This design was run with modified .lib files in place of the original ASAP7 PDK's. Gate delays, capacitances and power were changed (see the excerpt below), so these are not the results of the original ASAP7. The PDK's .lef, .gds and wire RC files are unchanged.

==> config.mk <==
export PLATFORM = asap7
export DESIGN_NAME = multicycle_sequencer
export DESIGN_NICKNAME = d
export VERILOG_FILES = /design/src/rtl/multicycle_sequencer.sv
export SDC_FILE = /design/constraint.sdc
export NUM_CORES = 1
export LEC_CHECK = 0
export ABC_AREA = 1
export BUFFER_PORTS_ARGS = -buffer_cell BUFx2_ASAP7_75t_R
export CAP_MARGIN = 40
export CORE_MARGIN = 1.2
export CORE_UTILIZATION = 51
export CORNER = TC
export DETAILED_ROUTE_END_ITERATION = 8
export GPL_TIMING_DRIVEN = 0
export HOLD_SLACK_MARGIN = 15.0
export PLACE_DENSITY = 0.74
export RECOVER_POWER = 50
export SYNTH_ARGS = -nofsm -noshare
export SYNTH_HDL_FRONTEND = slang
export SYNTH_SLANG_ARGS = --single-unit
export TC_NLDM_LIB_FILES = /design/modified/asap7sc7p5t_AO_RVT_TT_nldm_211120.lib /design/modified/asap7sc7p5t_INVBUF_RVT_TT_nldm_220122.lib /design/modified/asap7sc7p5t_OA_RVT_TT_nldm_211120.lib /design/modified/asap7sc7p5t_SIMPLE_RVT_TT_nldm_211120.lib /design/modified/asap7sc7p5t_SEQ_RVT_TT_nldm_220123.lib
==> constraint.sdc <==
# times in ps, capacitances in fF
create_clock -name Clock -period 350 [get_ports Clock]
set_clock_uncertainty 20 [all_clocks]
set_input_delay 35 -clock Clock [delete_from_list [all_inputs] [get_ports Clock]]
set_output_delay 35 -clock Clock [all_outputs]
set_load 1 [all_outputs]
==> src/rtl/multicycle_sequencer.sv <==
// Multi-cycle FETCH/DECODE/EXECUTE/MEMORY/WRITEBACK stage sequencer for the 18-bit CPU datapath.
// Optional single-step mode: define SINGLE_STEP_EN to add the Step input and the STEP_WAIT stop after each retire.
module multicycle_sequencer #(
  parameter int MEM_WAIT_MAX = 8,
  parameter int CNT_W        = 16
) (
  input  logic             Clock,
  input  logic             Clear,
  input  logic             Start,
  input  logic             OpIsHalt,
  input  logic             OpIsJump,
  input  logic             OpIsLoad,
  input  logic             OpIsStore,
`ifdef SINGLE_STEP_EN
  input  logic             Step,
`endif
  input  logic             MemReady,
  output logic             IRLoad,
  output logic             PCWrite,
  output logic             RegWrite,
  output logic             MemToReg,
  output logic             MemRead,
  output logic             MemWrite,
  output logic [2:0]       State,
  output logic             Halted,
  output logic             MemTimeout,
  output logic [CNT_W-1:0] RetireCount
);

  typedef enum logic [2:0] {
    S_IDLE      = 3'd0,
    S_FETCH     = 3'd1,
    S_DECODE    = 3'd2,
    S_EXECUTE   = 3'd3,
    S_MEMORY    = 3'd4,
    S_WRITEBACK = 3'd5,
    S_HALT      = 3'd6,
    S_STEP_WAIT = 3'd7
  } state_t;

  typedef enum logic [2:0] {
    C_ALU   = 3'd0,
    C_JUMP  = 3'd1,
    C_LOAD  = 3'd2,
    C_STORE = 3'd3,
    C_HALT  = 3'd4
  } op_class_t;

  localparam int WAIT_W = $clog2(MEM_WAIT_MAX + 1);
  localparam logic [WAIT_W-1:0] WAIT_LAST = WAIT_W'(MEM_WAIT_MAX - 1);

`ifdef SINGLE_STEP_EN
  localparam state_t RETIRE_STATE = S_STEP_WAIT;
`else
  localparam state_t RETIRE_STATE = S_FETCH;
`endif

  state_t            state;
  state_t            state_next;
  op_class_t         op_class;
  op_class_t         op_class_next;
  logic [WAIT_W-1:0] wait_cnt;
  logic [WAIT_W-1:0] wait_cnt_next;
  logic              timeout_set;
  logic              timeout;
  logic [CNT_W-1:0]  retire_count;

  always_ff @(posedge Clock) begin
    if (Clear) begin
      state        <= S_IDLE;
      op_class     <= C_ALU;
      wait_cnt     <= '0;
      timeout      <= 1'b0;
      retire_count <= '0;
    end else begin
      state    <= state_next;
      op_class <= op_class_next;
      wait_cnt <= wait_cnt_next;
      if (timeout_set) begin
        timeout <= 1'b1;
      end
      if (PCWrite) begin
        retire_count <= retire_count + CNT_W'(1);
      end
    end
  end

  // RAM handshake: MemRead/MemWrite is a request held steady for the whole MEMORY
  // stay; the RAM completes it in any cycle where it samples MemReady=1 alongside the
  // request. After MEM_WAIT_MAX request cycles without MemReady the request is abandoned.
  always_comb begin
    state_next    = state;
    op_class_next = op_class;
    wait_cnt_next = wait_cnt;
    timeout_set   = 1'b0;
    case (state)
      S_IDLE: begin
        if (Start) begin
          state_next = S_FETCH;
        end
      end
      S_FETCH: begin
        state_next = S_DECODE;
      end
      S_DECODE: begin
        if (OpIsHalt) begin
          op_class_next = C_HALT;
          state_next    = S_HALT;
        end else begin
          state_next = S_EXECUTE;
          if (OpIsJump) begin
            op_class_next = C_JUMP;
          end else if (OpIsLoad) begin
            op_class_next = C_LOAD;
          end else if (OpIsStore) begin
            op_class_next = C_STORE;
          end else begin
            op_class_next = C_ALU;
          end
        end
      end
      S_EXECUTE: begin
        case (op_class)
          C_JUMP: begin
            state_next = RETIRE_STATE;
          end
          C_LOAD, C_STORE: begin
            state_next    = S_MEMORY;
            wait_cnt_next = '0;
          end
          default: begin
            state_next = S_WRITEBACK;
          end
        endcase
      end
      S_MEMORY: begin
        if (MemReady) begin
          state_next = (op_class == C_STORE) ? RETIRE_STATE : S_WRITEBACK;
        end else if (wait_cnt == WAIT_LAST) begin
          timeout_set = 1'b1;
          state_next  = S_HALT;
        end else begin
          wait_cnt_next = wait_cnt + WAIT_W'(1);
        end
      end
      S_WRITEBACK: begin
        state_next = RETIRE_STATE;
      end
      S_HALT: begin
        state_next = S_HALT;
      end
      S_STEP_WAIT: begin
`ifdef SINGLE_STEP_EN
        if (Step) begin
          state_next = S_FETCH;
        end
`else
        state_next = S_IDLE;
`endif
      end
      default: begin
        state_next = S_IDLE;
      end
    endcase
  end

  // Outputs decode from state and registered class. The one exception is the store
  // retire: PC advances in the very cycle the RAM accepts the write.
  always_comb begin
    IRLoad   = 1'b0;
    PCWrite  = 1'b0;
    RegWrite = 1'b0;
    MemToReg = 1'b0;
    MemRead  = 1'b0;
    MemWrite = 1'b0;
    Halted   = 1'b0;
    case (state)
      S_FETCH: begin
        IRLoad = 1'b1;
      end
      S_EXECUTE: begin
        PCWrite = (op_class == C_JUMP);
      end
      S_MEMORY: begin
        MemRead  = (op_class == C_LOAD);
        MemWrite = (op_class == C_STORE);
        PCWrite  = (op_class == C_STORE) && MemReady;
      end
      S_WRITEBACK: begin
        RegWrite = 1'b1;
        MemToReg = (op_class == C_LOAD);
        PCWrite  = 1'b1;
      end
      S_HALT: begin
        Halted = 1'b1;
      end
      default: begin
        IRLoad = 1'b0;
      end
    endcase
  end

  assign State       = state;
  assign MemTimeout  = timeout;
  assign RetireCount = retire_count;

endmodule

==> asap7_excerpts/config.mk <==
# From asap7/config.mk (excerpt)
# The design's config.mk overrides what is set with ?=.
export DONT_USE_CELLS          = *x1p*_ASAP7* *xp*_ASAP7*
export DONT_USE_CELLS          += SDF* ICG*
export PLACE_DENSITY ?= 0.60
export MIN_ROUTING_LAYER       ?= M2
export MIN_CLK_ROUTING_LAYER   ?= M4
export MAX_ROUTING_LAYER       ?= M7
==> asap7_excerpts/tech.lef <==
# From asap7/lef/asap7_tech_1x_201209.lef (excerpt)
LAYER M1
  TYPE ROUTING ;
  DIRECTION VERTICAL ;
  PITCH 0.036 ;
  WIDTH 0.018 ;
END M1
LAYER M2
  TYPE ROUTING ;
  DIRECTION HORIZONTAL ;
  WIDTH 0.018 ;
  PITCH 0.045 0.036 ;
END M2
LAYER M3
  TYPE ROUTING ;
  DIRECTION VERTICAL ;
  PITCH 0.036 ;
  WIDTH 0.018 ;
END M3
LAYER M4
  TYPE ROUTING ;
  DIRECTION HORIZONTAL ;
  PITCH 0.048 ;
  WIDTH 0.024 ;
END M4
LAYER M5
  TYPE ROUTING ;
  DIRECTION VERTICAL ;
  PITCH 0.048 ;
  WIDTH 0.024 ;
END M5
LAYER M6
  TYPE ROUTING ;
  DIRECTION HORIZONTAL ;
  PITCH 0.064 ;
  WIDTH 0.032 ;
END M6
LAYER M7
  TYPE ROUTING ;
  DIRECTION VERTICAL ;
  PITCH 0.064 ;
  WIDTH 0.032 ;
  TYPE ROUTING ;
  DIRECTION VERTICAL ;
END M7
# From asap7/lef/asap7sc7p5t_28_R_1x_220121a.lef (excerpt)
SITE asap7sc7p5t
  CLASS CORE ;
  SIZE 0.054 BY 0.270 ;
END asap7sc7p5t
==> asap7_excerpts/setRC.tcl <==
# From asap7/setRC.tcl (excerpt)
# kohm/um and fF/um, for estimates until the routed wires are extracted.
set_layer_rc -layer M2 -resistance 4.62311E-02 -capacitance 1.84542E-01
set_layer_rc -layer M3 -resistance 3.63251E-02 -capacitance 1.53955E-01
set_layer_rc -layer M4 -resistance 2.03083E-02 -capacitance 1.89434E-01
set_layer_rc -layer M5 -resistance 1.93005E-02 -capacitance 1.71593E-01
set_layer_rc -layer M6 -resistance 1.18619E-02 -capacitance 1.76146E-01
set_layer_rc -layer M7 -resistance 1.25311E-02 -capacitance 1.47030E-01
set_wire_rc -signal -resistance 3.23151E-02 -capacitance 1.73323E-01
set_wire_rc -clock -resistance 5.13971E-02 -capacitance 1.44549E-01
==> asap7_excerpts/modified/cells.lib <==
/* modified .lib (not the original values) */
/* Excerpt of the modified library that the flow read. It holds, for a selection of cell families,
   the type with the most instances after synthesis of the first run. Some cells of the worst setup
   path after layout of the first run are included. Some of that path's arcs have their delay table,
   with only the index points near the path's slews and loads. Further tables are examples, with
   their first few index points only. Units and nominal conditions, the same in each file, are given
   once. Everything else is left out. */
/* /design/modified/asap7sc7p5t_AO_RVT_TT_nldm_211120.lib (modified) */
library (asap7sc7p5t_AO_RVT_TT_nldm_211120) {
  delay_model : table_lookup;
  capacitive_load_unit (1,ff);
  leakage_power_unit : "1pW";
  time_unit : "1ps";
  voltage_unit : "1V";
  input_threshold_pct_fall : 50;
  input_threshold_pct_rise : 50;
  nom_voltage : 0.7;
  output_threshold_pct_fall : 50;
  output_threshold_pct_rise : 50;
  slew_lower_threshold_pct_fall : 10;
  slew_lower_threshold_pct_rise : 10;
  slew_upper_threshold_pct_fall : 90;
  slew_upper_threshold_pct_rise : 90;
  lu_table_template (delay_template_7x7_x1) {
    variable_1 : input_net_transition;
    variable_2 : total_output_net_capacitance;
  }
  cell (AOI21x1_ASAP7_75t_R) {
    area : 0.11664;
    leakage_power () {
      value : 153.62;
    }
    pin (Y) {
      direction : output;
      function : "(!A1 * !B) + (!A2 * !B)";
      timing () {
        related_pin : "A1";
        timing_sense : negative_unate;
        timing_type : combinational;
        cell_fall (delay_template_7x7_x1) {
          index_1 ("10, 20, 40");
          index_2 ("0.72, 1.44, 2.88, 5.76");
          values ( \
            "15.4474, 18.8037, 25.5306, 38.7744", \
            "19.8135, 23.9508, 30.9452, 44.0588", \
            "25.6368, 31.2052, 40.3408, 55.109" \
          );
        }
      }
    }
    pin (A1) {
      direction : input;
      capacitance : 0.845515;
    }
    pin (A2) {
      direction : input;
      capacitance : 0.7321;
    }
    pin (B) {
      direction : input;
      capacitance : 0.862121;
    }
  }
}
/* /design/modified/asap7sc7p5t_INVBUF_RVT_TT_nldm_220122.lib (modified) */
library (asap7sc7p5t_INVBUF_RVT_TT_nldm_211120) {
  lu_table_template (delay_template_7x7_x1) {
    variable_1 : input_net_transition;
    variable_2 : total_output_net_capacitance;
  }
  cell (BUFx2_ASAP7_75t_R) {
    area : 0.0729;
    leakage_power () {
      value : 166.44;
    }
    pin (Y) {
      direction : output;
      function : "A";
    }
    pin (A) {
      direction : input;
      capacitance : 0.491537;
    }
  }
  cell (BUFx3_ASAP7_75t_R) {
    area : 0.08748;
    pin (Y) {
      direction : output;
      function : "A";
      timing () {
        related_pin : "A";
        timing_sense : positive_unate;
        timing_type : combinational;
        cell_rise (delay_template_7x7_x1) {
          index_1 ("20, 40, 80, 160");
          index_2 ("1.44, 2.88, 5.76");
          values ( \
            "22.4392, 25.0477, 29.6571", \
            "28.1898, 30.8759, 35.5625", \
            "35.9516, 38.7839, 43.5139", \
            "46.1394, 49.3052, 54.3006" \
          );
        }
      }
    }
    pin (A) {
      direction : input;
      capacitance : 0.579223;
    }
  }
  cell (BUFx6f_ASAP7_75t_R) {
    area : 0.1458;
    pin (Y) {
      direction : output;
      function : "A";
      timing () {
        related_pin : "A";
        timing_sense : positive_unate;
        timing_type : combinational;
        cell_rise (delay_template_7x7_x1) {
          index_1 ("5, 10, 20");
          index_2 ("2.88, 5.76, 11.52");
          values ( \
            "16.1578, 18.8214, 23.4992", \
            "18.0619, 20.72, 25.4045", \
            "21.6981, 24.3454, 29.0104" \
          );
        }
      }
    }
    pin (A) {
      direction : input;
      capacitance : 1.10664;
    }
  }
  cell (INVx1_ASAP7_75t_R) {
    area : 0.04374;
    leakage_power () {
      value : 31.7185;
    }
    pin (Y) {
      direction : output;
      function : "!A";
    }
    pin (A) {
      direction : input;
      capacitance : 0.409152;
    }
  }
  cell (INVx8_ASAP7_75t_R) {
    area : 0.1458;
    pin (Y) {
      direction : output;
      function : "!A";
      timing () {
        related_pin : "A";
        timing_sense : negative_unate;
        timing_type : combinational;
        cell_rise (delay_template_7x7_x1) {
          index_1 ("10, 20");
          index_2 ("5.76, 11.52");
          values ( \
            "10.9047, 14.6585", \
            "14.3476, 19.2013" \
          );
        }
      }
    }
    pin (A) {
      direction : input;
      capacitance : 3.04298;
    }
  }
}
/* /design/modified/asap7sc7p5t_OA_RVT_TT_nldm_211120.lib (modified) */
library (asap7sc7p5t_OA_RVT_TT_nldm_211120) {
  lu_table_template (delay_template_7x7_x1) {
    variable_1 : input_net_transition;
    variable_2 : total_output_net_capacitance;
  }
  power_lut_template (power_template_7x7_x1) {
    variable_1 : input_transition_time;
    variable_2 : total_output_net_capacitance;
  }
  cell (OAI21x1_ASAP7_75t_R) {
    area : 0.11664;
    leakage_power () {
      value : 161.098;
    }
    pin (Y) {
      direction : output;
      function : "(!A1 * !A2) + (!B)";
      timing () {
        related_pin : "A1";
        timing_sense : negative_unate;
        timing_type : combinational;
        cell_rise (delay_template_7x7_x1) {
          index_1 ("5, 10, 20");
          index_2 ("0.72, 1.44");
          values ( \
            "13.1211, 16.7404", \
            "15.0477, 18.7033", \
            "19.0439, 22.8892" \
          );
        }
      }
      internal_power () {
        related_pin : "B";
        when : "(!A1 * A2)";
        rise_power (power_template_7x7_x1) {
          index_1 ("5, 10, 20");
          index_2 ("0.72, 1.44");
          values ( \
            "0.442021, 0.446768", \
            "0.429146, 0.437744", \
            "0.42355, 0.426063" \
          );
        }
      }
    }
    pin (A1) {
      direction : input;
      capacitance : 0.856548;
    }
    pin (A2) {
      direction : input;
      capacitance : 0.733423;
    }
    pin (B) {
      direction : input;
      capacitance : 0.963031;
    }
  }
}
/* /design/modified/asap7sc7p5t_SIMPLE_RVT_TT_nldm_211120.lib (modified) */
library (asap7sc7p5t_SIMPLE_RVT_TT_nldm_211120) {
  lu_table_template (delay_template_7x7_x1) {
    variable_1 : input_net_transition;
    variable_2 : total_output_net_capacitance;
  }
  power_lut_template (power_template_7x7_x1) {
    variable_1 : input_transition_time;
    variable_2 : total_output_net_capacitance;
  }
  cell (AND2x4_ASAP7_75t_R) {
    area : 0.1458;
    pin (Y) {
      direction : output;
      function : "(A * B)";
      timing () {
        related_pin : "A";
        timing_sense : positive_unate;
        timing_type : combinational;
        cell_fall (delay_template_7x7_x1) {
          index_1 ("20, 40");
          index_2 ("2.88, 5.76");
          values ( \
            "21.532, 24.2338", \
            "27.3577, 30.0575" \
          );
        }
      }
    }
    pin (A) {
      direction : input;
      capacitance : 0.859169;
    }
    pin (B) {
      direction : input;
      capacitance : 0.82859;
    }
  }
  cell (AND3x1_ASAP7_75t_R) {
    area : 0.08748;
    leakage_power () {
      value : 91.6916;
    }
    pin (Y) {
      direction : output;
      function : "(A * B * C)";
      internal_power () {
        related_pin : "C";
        rise_power (power_template_7x7_x1) {
          index_1 ("5, 10");
          index_2 ("0.72, 1.44, 2.88");
          values ( \
            "0.0769198, 0.0802752, 0.0838816", \
            "0.0743904, 0.077592, 0.08122" \
          );
        }
      }
    }
    pin (A) {
      direction : input;
      capacitance : 0.495394;
    }
    pin (B) {
      direction : input;
      capacitance : 0.464533;
    }
    pin (C) {
      direction : input;
      capacitance : 0.463924;
    }
  }
  cell (AND3x2_ASAP7_75t_R) {
    area : 0.10206;
    pin (Y) {
      direction : output;
      function : "(A * B * C)";
      timing () {
        related_pin : "C";
        timing_sense : positive_unate;
        timing_type : combinational;
        cell_rise (delay_template_7x7_x1) {
          index_1 ("10, 20");
          index_2 ("1.44, 2.88");
          values ( \
            "25.6386, 29.3193", \
            "27.1685, 30.8418" \
          );
        }
      }
    }
    pin (A) {
      direction : input;
      capacitance : 0.495985;
    }
    pin (B) {
      direction : input;
      capacitance : 0.462676;
    }
    pin (C) {
      direction : input;
      capacitance : 0.490656;
    }
  }
  cell (NAND2x1_ASAP7_75t_R) {
    area : 0.08748;
    leakage_power () {
      value : 75.7255;
    }
    pin (Y) {
      direction : output;
      function : "(!A) + (!B)";
      timing () {
        related_pin : "A";
        timing_sense : negative_unate;
        timing_type : combinational;
        cell_rise (delay_template_7x7_x1) {
          index_1 ("5, 10, 20");
          index_2 ("0.72, 1.44");
          values ( \
            "13.2827, 17.0769", \
            "15.4784, 19.3971", \
            "20.1609, 24.0058" \
          );
        }
      }
    }
    pin (A) {
      direction : input;
      capacitance : 1.00008;
    }
    pin (B) {
      direction : input;
      capacitance : 1.00023;
    }
  }
  cell (NOR2x1_ASAP7_75t_R) {
    area : 0.08748;
    leakage_power () {
      value : 92.731;
    }
    pin (Y) {
      direction : output;
      function : "(!A * !B)";
      timing () {
        related_pin : "A";
        timing_sense : negative_unate;
        timing_type : combinational;
        cell_rise (delay_template_7x7_x1) {
          index_1 ("5, 10, 20");
          index_2 ("0.72, 1.44");
          values ( \
            "15.2887, 19.9104", \
            "17.7655, 22.4238", \
            "21.6981, 26.8815" \
          );
        }
      }
    }
    pin (A) {
      direction : input;
      capacitance : 0.961306;
    }
    pin (B) {
      direction : input;
      capacitance : 0.976493;
    }
  }
  cell (OR3x1_ASAP7_75t_R) {
    area : 0.08748;
    leakage_power () {
      value : 80.0171;
    }
    pin (Y) {
      direction : output;
      function : "(A) + (B) + (C)";
      timing () {
        related_pin : "A";
        timing_sense : positive_unate;
        timing_type : combinational;
        cell_rise (delay_template_7x7_x1) {
          index_1 ("5, 10");
          index_2 ("0.72, 1.44");
          values ( \
            "15.5665, 19.147", \
            "17.5271, 21.1008" \
          );
        }
      }
    }
    pin (A) {
      direction : input;
      capacitance : 0.514613;
    }
    pin (B) {
      direction : input;
      capacitance : 0.481164;
    }
    pin (C) {
      direction : input;
      capacitance : 0.481413;
    }
  }
}
/* /design/modified/asap7sc7p5t_SEQ_RVT_TT_nldm_220123.lib (modified) */
library (asap7sc7p5t_SEQ_RVT_TT_nldm_220123) {
  lu_table_template (delay_template_7x7) {
    variable_1 : input_net_transition;
    variable_2 : total_output_net_capacitance;
  }
  power_lut_template (passive_power_template_7x1) {
    variable_1 : input_transition_time;
  }
  cell (DFFHQNx1_ASAP7_75t_R) {
    area : 0.2916;
    leakage_power () {
      value : 167.708;
    }
    pin (QN) {
      direction : output;
      function : "IQN";
      timing () {
        related_pin : "CLK";
        timing_sense : non_unate;
        timing_type : rising_edge;
        cell_rise (delay_template_7x7) {
          index_1 ("40, 80, 160");
          index_2 ("2.88, 5.76");
          values ( \
            "108.648, 129.267", \
            "120.169, 140.795", \
            "135.858, 156.494" \
          );
        }
      }
    }
    pin (CLK) {
      direction : input;
      capacitance : 0.370294;
      internal_power () {
        when : "(!D * !QN)";
        fall_power (passive_power_template_7x1) {
          index_1 ("5, 10");
          values ( \
            "0.407424, 0.404988" \
          );
        }
      }
    }
    pin (D) {
      direction : input;
      capacitance : 0.435881;
    }
    ff (IQN,IQNN) {
      clocked_on : "CLK";
      next_state : "!D";
    }
  }
}
(results with the modified .lib)
# Cells and area after synthesis of the first run, for the excerpt's cell types
[synth_cell_usage] cell_type="INVx1" n=45 total_area_um2=1.968
[synth_cell_usage] cell_type="AND3x1" n=42 total_area_um2=3.674
[synth_cell_usage] cell_type="DFFHQNx1" n=27 total_area_um2=7.873
[synth_cell_usage] cell_type="OAI21x1" n=26 total_area_um2=3.033
[synth_cell_usage] cell_type="NAND2x1" n=21 total_area_um2=1.837
[synth_cell_usage] cell_type="AOI21x1" n=6 total_area_um2=0.700
[synth_cell_usage] cell_type="NOR2x1" n=6 total_area_um2=0.525
[synth_cell_usage] cell_type="AND2x4" n=4 total_area_um2=0.583
[synth_cell_usage] cell_type="OR3x1" n=4 total_area_um2=0.350
[synth_cell_usage] cell_type="BUFx2" n=4 total_area_um2=0.292
[synth_cell_usage] cell_type="BUFx6f" n=2 total_area_um2=0.292
[synth_cell_usage] cell_type="types not in the excerpt (13)" n=51 total_area_um2=4.841
[synth_cell_usage] cell_type="all cells" n=238 total_area_um2=25.967

# Cell delays on the worst setup path of the routed design of the first run
# Loads are pin plus wire capacitance. Wire resistance can move a delay away from a plain table lookup.
[layout_launch] kind="reg2out" launch_clock_arrival_ps=53.8
[layout_path_arcs] cell_type="DFFHQNx1" pins="CLK -> QN" edges="rise -> rise" wire_delay_in_ps=0.0 in_slew_ps=44.5 fanout=2 load_fF=2.90 cell_delay_ps=110.0
[layout_path_arcs] cell_type="BUFx3" pins="A -> Y" edges="rise -> rise" wire_delay_in_ps=0.1 in_slew_ps=58.2 fanout=3 load_fF=2.00 cell_delay_ps=32.7
[layout_path_arcs] cell_type="AND3x2" pins="C -> Y" edges="rise -> rise" wire_delay_in_ps=0.3 in_slew_ps=13.2 fanout=3 load_fF=2.45 cell_delay_ps=28.5
[layout_path_arcs] cell_type="AOI21x1" pins="A1 -> Y" edges="rise -> fall" wire_delay_in_ps=0.4 in_slew_ps=16.9 fanout=2 load_fF=1.58 cell_delay_ps=23.0
[layout_path_arcs] cell_type="AND2x4" pins="A -> Y" edges="fall -> fall" wire_delay_in_ps=0.1 in_slew_ps=27.0 fanout=2 load_fF=3.70 cell_delay_ps=24.3
[layout_path_arcs] cell_type="INVx8" pins="A -> Y" edges="fall -> rise" wire_delay_in_ps=0.2 in_slew_ps=10.1 fanout=2 load_fF=2.19 cell_delay_ps=8.6
[layout_path_arcs] cell_type="BUFx6f" pins="A -> Y" edges="rise -> rise" wire_delay_in_ps=0.2 in_slew_ps=7.2 fanout=1 load_fF=1.17 cell_delay_ps=15.4
[layout_path_end] arrival_ps=297.7 required_time_ps=295.0 path_slack_ps=-2.7

(results with the modified .lib)
==> flow_summary.toml, run 1 <==
[yosys]
ys_warn_count = 1
syn-cell-area_um2 = 26.0
avgSynthCellArea_um2 = 0.109
synth_top_area_share_pct = 30.3
ys.flop_type = "DFFHQNx1"
seq_area_frac_synth_pct = 30.3
synthTopCellsByArea = "DFFHQNx1 30%, AND3x1 14%, OAI21x1 12%"
ys_seq_elements = 27
ys_types = 24
synth_area_leader_cell = "DFFHQNx1"
synth_cells = 238
synth_nets = 246
async_flop_share_pct = 0

[timing]
maxSlewHeadroom_pct = 78.6
min_period_ps = 353
hold_viol_final = 0
drv_slew = 0
setup_viol = 1
rsz0062_at_grt = "true"
fin_crit_sh_pct = 101
fmax_ghz = 2.84
worst_slew_pin_slew_ps = 68.5
timing.final.ws_setup_ps = -2.69

[global_routing]
grt_max_degree = 15
grt_first_pass_wirelength_um = 812
grt_overflow = 0
grt_pass1_vias = 1976
grt_usage_pct = 6.86

[worst_setup_path]
cp.required_ps = 295
crit_type = "reg2out"
worst_setup_path_end_kind = "output port"
crit_fanout = 3
cp.arrival_ps = 298
start_kind = "register"

[clock_network]
clock_path_buffers = 2
clk_pin_slew_worst_paths_ps = 44
clock_sinks = 27
clk_latency_ps = 54
cts_tree = "built"
clockRootBuffer = "BUFx2"
htree_levels = 1
cts_buffers = 3

[die]
ios = 35
rows = 25
die_w_um = 9.54
coreArea_um2 = 47.7
start_util_pct = 54.4
die_h_um = 9.54
dieArea_um2 = 90.9

[power]
power.density_nw_per_um2 = 6050
finalPower_uw = 197
irDropWorstVdd_mv = 1.53
p_leak_nw = 34.5

[routing]
drc = 0
drtIter0Drc = 24
post_drt_wl_per_cell_um = 1.40
wl_um = 494
vias = 2036
routed_via_density = 5.78
ant_nets = 0
dr.pass1.iters = 3

[status]
status = "complete, but fails checks"
violations = "setup timing"

[cells_and_area]
nFillCells = 312
syn2layout_area_growth_pct = 25.5
fin_nets = 311
n_antenna_cell = 0
drive_above_1_share_pct = 39.7

[place]
dp_hpwl_um = 374
post-place-ws_ps = -7.55
io_buffers = 34
gp_congestion = 0.498

[min_path]
hold_class = "in2reg"

[job]
max-cap-violations = 0
-- stage by stage --
stage	hold WS, ps	utilization [%]	instances	cell area, um^2	setup TNS, ps
finish	22.9	68.3	352	32.6	-2.69
global route	23.0	68.3	352	32.6	-30.4
CTS	21.6	67.2	348	32.1	-34.3
detailed placement	34.6	62.6	322	29.9	-45.6
global placement	33.5	62.6	322	29.9	-44.7
floorplan	7.30	-	238	26.0	0
-- final timing paths --
kind                                startpoint               to  slack [ps]  depth (start not counted)
worst min-delay path                     Start         State[1]          23                          6
worst max register to register        State[2]  RetireCount[13]           2                          9
worst min register to register  RetireCount[5]   RetireCount[5]          61                          2
worst max-delay path                  State[2]          PCWrite          -3                          6
-- cells by family after synthesis --
group / count (synthesis) / synth area share [%]
simple gates: 111 / 38.8
buf+inv: 60 / 13.3
compound gates: 40 / 17.6
flops: 27 / 30.3
-- where the power goes --
part	leakage, nW	switching, mW	total [mW]	internal [mW]
clock network	0.266	0.0238	0.0328	0.00906
logic	29.9	0.0402	0.0877	0.0475
registers	4.32	0.00476	0.0767	0.0719
-- synthesized netlist by cell type (6+ instances only) --
| cell | instances |
|---|---|
| AND3x1 | 42 |
| OAI21x1 | 26 |
| INVx1 | 45 |
| NAND2x1 | 21 |
| AOI21x1 | 6 |
| AND2x2 | 27 |
| NOR2x1 | 6 |
| DFFHQNx1 | 27 |
-- sequential cells by signal, summed over array words and instances, names as in the netlist --
name and flops:
RetireCount 16, wait_cnt 4, State 3, op_class 3
MemTimeout 1
-- timing repair --
action / 4_1_cts / 5_1_grt
setup endpoints to repair: 10 / 16
gates resized for setup: 8 / 8
hold buffers: 12 / 0
setup buffers: 10 / 7
hold endpoints to repair: 12 / 0
pin swaps: 1 / 5
-- routing by layer --
layer	vias up	global-route usage, %	wire length, um
M1	879	-	-
M3	69	15.0	256
M5	0	1.95	13
M6	0	0	0
M7	-	0	0
M4	19	2.05	33
M2	1069	14.0	190
-- area by class of cell --
| type | count | area [um^2] | share of cell area [%] |
|---|---|---|---|
| Sequential cell | 27 | 7.87 | 24.2 |
| Multi-Input combinational cell | 151 | 14.9 | 45.7 |
| Buffer | 5 | 0.554 | 1.70 |
| Inverter | 52 | 2.58 | 7.92 |
| Timing Repair Buffer | 63 | 4.97 | 15.3 |
| Clock buffer | 3 | 0.219 | 0.671 |
| Tap cell | 50 | 1.46 | 4.47 |
| Clock inverter | 1 | 0.0437 | 0.134 |
-- critical path, stage by stage (launching register included) --
cell and delay [ps]:
DFFHQNx1 110, BUFx3 33, AND3x2 29, AOI21x1 23
AND2x4 24, INVx8 9, BUFx6f 15
-- cells in the final DEF, fill, tap and decap left out, drive strengths merged --
master  netlist  routed
BUF           8      71
INV          52      53
AND3         42      42
AND2         31      31
DFFHQN       27      27
OAI21        26      26
NAND2        21      21
AOI21         6       6
NOR2          6       6
AND4          4       4
OR3           4       4
AO21          3       3
OA21          2       2
OA211         2       2
OR2           2       2
NAND3         1       1
OAI22         1       1
No activity file was read; power rests on OpenSTA's default activity.
==> run 2: changes to the inputs <==
--- a/config.mk
+++ b/config.mk
@@ -8,7 +8,6 @@
 export ABC_AREA = 1
 export BUFFER_PORTS_ARGS = -buffer_cell BUFx2_ASAP7_75t_R
 export CAP_MARGIN = 40
-export CORE_MARGIN = 1.2
 export CORE_UTILIZATION = 51
 export CORNER = TC
 export DETAILED_ROUTE_END_ITERATION = 8
@@ -16,6 +15,7 @@
 export HOLD_SLACK_MARGIN = 15.0
 export PLACE_DENSITY = 0.74
 export RECOVER_POWER = 50
+export SETUP_SLACK_MARGIN = 10.0
 export SYNTH_ARGS = -nofsm -noshare
 export SYNTH_HDL_FRONTEND = slang
 export SYNTH_SLANG_ARGS = --single-unit
(results with the modified .lib)
==> run 2 against run 1 <==
Highest routed layer unchanged. Critical path type unchanged. First-iteration DRC count rose by 29%. Final cell count rose by 1.4%. Core utilization fell by 1.9 points. Via count fell by 2.2%. Total power rose by 1.2%. Sequential share of layout area fell by 0.28 points. Critical path depth rose by 2. The run still ends with setup timing unresolved. Largest power group unchanged. Combinational power fell by 2%. Wire length fell by 3.6%. Global-route usage rose by 0.50 points.
==> flow_summary.toml, run 2 (synthesized netlist as in run 1, its figures left out) <==
[status]
status = "complete, but fails checks"
violations = "setup timing"

[job]
max-cap-violations = 0

[worst_setup_path]
cp.arrival_ps = 309
cp.required_ps = 295
start_kind = "register"
crit_type = "reg2out"
crit_fanout = 4
worst_setup_path_end_kind = "output port"

[clock_network]
clk_pin_slew_worst_paths_ps = 48
clock_sinks = 27
clockRootBuffer = "BUFx2"
htree_levels = 1
cts_tree = "built"
clk_latency_ps = 56
cts_buffers = 3
clock_path_buffers = 2

[routing]
dr.pass1.iters = 2
routedLengthm2_um = 196
vias = 1992
wl_um = 476
ant_nets = 0
routed_via_density = 5.58
post_drt_wl_per_cell_um = 1.33
wl_m3_um = 243
drc = 0
drtIter0Drc = 31
dr_wl_m4_um = 21

[timing]
drv_slew = 0
hold_viol_final = 0
fin_crit_sh_pct = 104
timing.final.ws_setup_ps = -14.1
setup_viol = 3
maxSlewHeadroom_pct = 77.3
min_period_ps = 364
fmax_ghz = 2.75
worst_slew_pin_slew_ps = 72.8
rsz0062_at_grt = "true"

[place]
io_buffers = 34
placed_cells = 324
gp_congestion = 0.524
dp_hpwl_um = 358

[power]
p_leak_nw = 36.0
power.density_nw_per_um2 = 6050
irDropWorstVdd_mv = 1.58
finalPower_uw = 199

[die]
rows = 26
dieArea_um2 = 83.4
start_util_pct = 52.3
die_w_um = 9.14
ios = 35
die_h_um = 9.14
coreArea_um2 = 49.7

[cells_and_area]
utilization_pct = 66.4
final_cell_mix = "51 x BUFx2, 42 x INVx1, 42 x AND3x1, 27 x DFFHQNx1, 27 x AND2x2"
layout_commonest_cell = "BUFx2"
nFillCells = 291
syn2layout_area_growth_pct = 27.0
stdcell_count = 357
n_antenna_cell = 0
largest_reg_flops = 16
drive_above_1_share_pct = 40.0
fin_nets = 314

[global_routing]
grt_max_degree = 17
grt_pass1_vias = 1938
grt_usage_pct = 7.36
grt_first_pass_wirelength_um = 816
grt_overflow = 0

[min_path]
hold_class = "in2reg"
[run 2: changes by cell type in the layout (fill, tap and decap cells not counted), sizes merged]
cell / previous run / this run
BUF: 71 / 74
[run 2: final timing paths]
kind	from	slack, ps	depth (start not counted)	end
max	State[2]	-14	8	PCWrite
min	Start	18	6	State[0]
min reg2reg	RetireCount[1]	61	2	RetireCount[1]
max reg2reg	State[2]	-7	11	RetireCount[14]
[run 2: area by class of cell]
cell class              instances  area, um^2  area share [%]
clock inverters                 1       0.102           0.309
flip-flops and latches         27        7.87            23.9
plain buffers                   7       0.846            2.56
repair buffers                 64        5.16            15.6
multi-input cells             151        14.7            44.4
well taps                      52        1.52            4.60
inverters                      52        2.61            7.91
clock buffers                   3       0.219           0.663
[run 2: power breakdown]
group	switching (mW)	internal, mW	leakage [nW]	total [mW]
Clock	0.0253	0.0105	0.329	0.0358
Combinational	0.0384	0.0474	31.3	0.0859
Sequential	0.00583	0.0719	4.32	0.0778
[run 2: stage by stage]
stage               setup slack [ps]  TNS (ps)  cell area, um^2  hold slack (ps)
finish                         -14.1     -26.9             33.0             18.1
floorplan                       4.86         0             26.0             7.30
global route                   -24.4     -72.0             33.0             17.7
CTS                            -18.3     -36.6             32.6             16.5
global placement               -7.44     -44.1             30.0             33.6
detailed placement             -7.04     -49.0             30.0             35.2
[run 2: metal layers]
| layer | track usage [%] | part of all wire (%) | vias to the layer above |
|---|---|---|---|
| M6 | 0 | 0 | 0 |
| M7 | 0 | 0 | - |
| M1 | - | - | 885 |
| M5 | 2.25 | 3.2 | 0 |
| M3 | 15.8 | 51 | 74 |
| M2 | 15.1 | 41 | 1012 |
| M4 | 2.25 | 4.4 | 21 |
[run 2: critical path, stage by stage, from the launching register on]
cell	delay (ps)
DFFHQNx1	109
INVx5	17
BUFx6f	20
AND3x1	22
BUFx6f	20
AOI21x1	17
AND2x4	23
INVx8	9
BUFx6f	15
[run 2: repair_timing]
action | in CTS | in global routing
gates resized for setup | 11 | 6
hold endpoints to repair | 13 | 0
hold buffers | 13 | 0
gates cloned | 0 | 0
setup endpoints to repair | 18 | 22
pin swaps | 5 | 3
setup buffers | 13 | 4
==> run 3: changes to the inputs <==
==> constraint.sdc (replaced) <==
# times in ps, capacitances in fF
create_clock -name Clock -period 350 [get_ports Clock]
set_clock_uncertainty 20 [all_clocks]
set_input_delay 52.5 -clock Clock [delete_from_list [all_inputs] [get_ports Clock]]
set_output_delay 52.5 -clock Clock [all_outputs]
set_load 1 [all_outputs]
(results with the modified .lib)
==> run 3 against run 2 <==
Combinational power grew 5.6%. Highest routed layer unchanged. Wire length grew 4.2%. Via count grew 1.8%. Core utilization grew 1.2 points. Die area is the same. Sequential power is essentially flat. Largest cell class unchanged. Clock-buffer cell count is the same. Global-route usage shrank 0.068 points. The flow still finishes with violations (setup timing). Final cell count is the same. First-iteration DRC count shrank 48%. Setup slack lost 17 ps.
==> flow_summary.toml, run 3 (synthesized netlist as in run 1, its figures left out) <==
[power]
irDropWorstVdd_mv = 1.52
power.density_nw_per_um2 = 6090
p_leak_nw = 38.7

[timing]
fmax_ghz = 2.63
maxSlewHeadroom_pct = 77.4
hold_viol_final = 0
fin_crit_sh_pct = 109
timing.final.ws_setup_ps = -30.9
worst_slew_pin_slew_ps = 72.4
drv_slew = 0
rsz0062_at_grt = "true"
min_period_ps = 381
setup_viol = 13

[clock_network]
clk_pin_slew_worst_paths_ps = 48
cts_tree = "built"
htree_levels = 1
cts_buffers = 3
clock_path_buffers = 2
clk_latency_ps = 56
clock_sinks = 27
clockRootBuffer = "BUFx2"

[worst_setup_path]
r2r_end = "RetireCount[14]"
max_stage_delay_ps = 108
reg2reg_from = "State[2]"
slowest_stage = "DFFHQNx1"
path_cells = "INVx5, BUFx6f, AND3x1, BUFx6f, AOI21x1, AND2x4, INVx8, BUFx6f"
cp.arrival_ps = 308
crit_top_cell = "BUFx6f"
r2r_cells = 12
start_kind = "register"
cp.required_ps = 278
reg2reg_setup_slack_ps = -19
crit_fanout = 4
crit_type = "reg2out"
worst_setup_path_end_kind = "output port"

[global_routing]
grt_overflow = 0
grt_max_degree = 17
grt_first_pass_wirelength_um = 808
grt_usage_pct = 7.29
grt_pass1_vias = 1917

[die]
dieArea_um2 = 83.4
start_util_pct = 52.3
rows = 26
coreArea_um2 = 49.7
ios = 35
die_w_um = 9.14
die_h_um = 9.14

[routing]
routed_via_density = 5.68
post_drt_wl_per_cell_um = 1.39
wl_m3_um = 259
drc = 0
ant_nets = 0
vias = 2027
routedLengthm2_um = 195
dr_wl_m4_um = 25
dr.pass1.iters = 2
wl_um = 496
drtIter0Drc = 16

[place]
placed_cells = 324
io_buffers = 34
post-place-ws_ps = -16.2
gp_congestion = 0.524
dp_hpwl_um = 358

[cells_and_area]
largest_reg_flops = 16
layout_commonest_cell = "INVx1"
final_cell_mix = "43 x INVx1, 42 x AND3x1, 42 x BUFx2, 27 x DFFHQNx1, 26 x OAI21x1"
drive_above_1_share_pct = 40.0
fin_nets = 314
syn2layout_area_growth_pct = 29.3
n_antenna_cell = 0
stdcell_count = 357

[min_path]
hp-start = "MemReady"
worstHoldEndpoint = "State[0]"
hold_class = "in2reg"
min_path_cells = 5

[job]
max-cap-violations = 0

[status]
status = "complete, but fails checks"
violations = "setup timing"
[run 3: cell count changes in the layout (fill, tap and decap cells not counted), moves of 2 or more]
cell / change
BUFx3: +6
BUFx2: -9
AND2x2: -2
BUFx6f: +3
AND2x4: +2
[run 3: power breakdown]
part | switching (mW) | total, mW | internal [mW]
clock network | 0.0255 | 0.0360 | 0.0105
logic | 0.0399 | 0.0907 | 0.0508
registers | 0.00581 | 0.0777 | 0.0719
[run 3: how the worst max path moves through the flow]
stage	slack [ps]	startpoint	cells after the start	endpoint
3_5_place_dp	-16	State[2]	9	PCWrite
6_report	-31	State[2]	8	PCWrite
3_3_place_gp	-17	State[2]	9	PCWrite
2_1_floorplan	5	State[2]	11	RetireCount[13]
4_1_cts	-36	State[1]	8	PCWrite
5_1_grt	-42	State[2]	8	PCWrite
[run 3: timing repair]
item | CTS | global route
pin swaps | 5 | 5
resized for setup | 16 | 12
gates cloned | 0 | 1
hold buffers | 7 | 0
hold endpoints to repair | 5 | 0
endpoints found under the setup margin | 21 | 29
setup buffers | 15 | 8
[run 3: layout make-up]
class                      count  area [um^2]
clock buffer                   3        0.219
inverter                      52         2.58
multi-input combinational    151         14.8
buffer                         6        0.773
tap                           52         1.52
sequential                    27         7.87
fill                         294         16.1
clock inverter                 1        0.102
timing repair buffer          65         5.69
[run 3: per-layer routing]
layer  up-vias  part of all wire [%]  global-route usage (%)
M6           0                     0                       0
M7           -                     0                       0
M3          81                    52                    15.6
M5           0                   3.0                    2.25
M1         885                     -                       -
M4          21                   5.0                    2.20
M2        1040                    39                    15.0
[run 3: per-stage QoR]
step,hold slack (ps),cell area [um^2],power (mW),util (%),TNS (ps)
floorplan,24.8,26.0,0.135,-,0
global placement,51.1,30.0,0.148,60.3,-60.8
detailed placement,52.7,30.0,0.148,60.3,-65.3
CTS,18.2,32.6,0.198,65.7,-107
global route,18.4,33.6,0.211,67.6,-273
finish,21.0,33.6,0.204,67.6,-129
[run 3: critical path: cells and delay by family (launching register included)]
family | cells | cell delay (ps)
compound gates | 1 | 17
buf+inv | 5 | 81
flops | 1 | 108
simple gates | 2 | 45
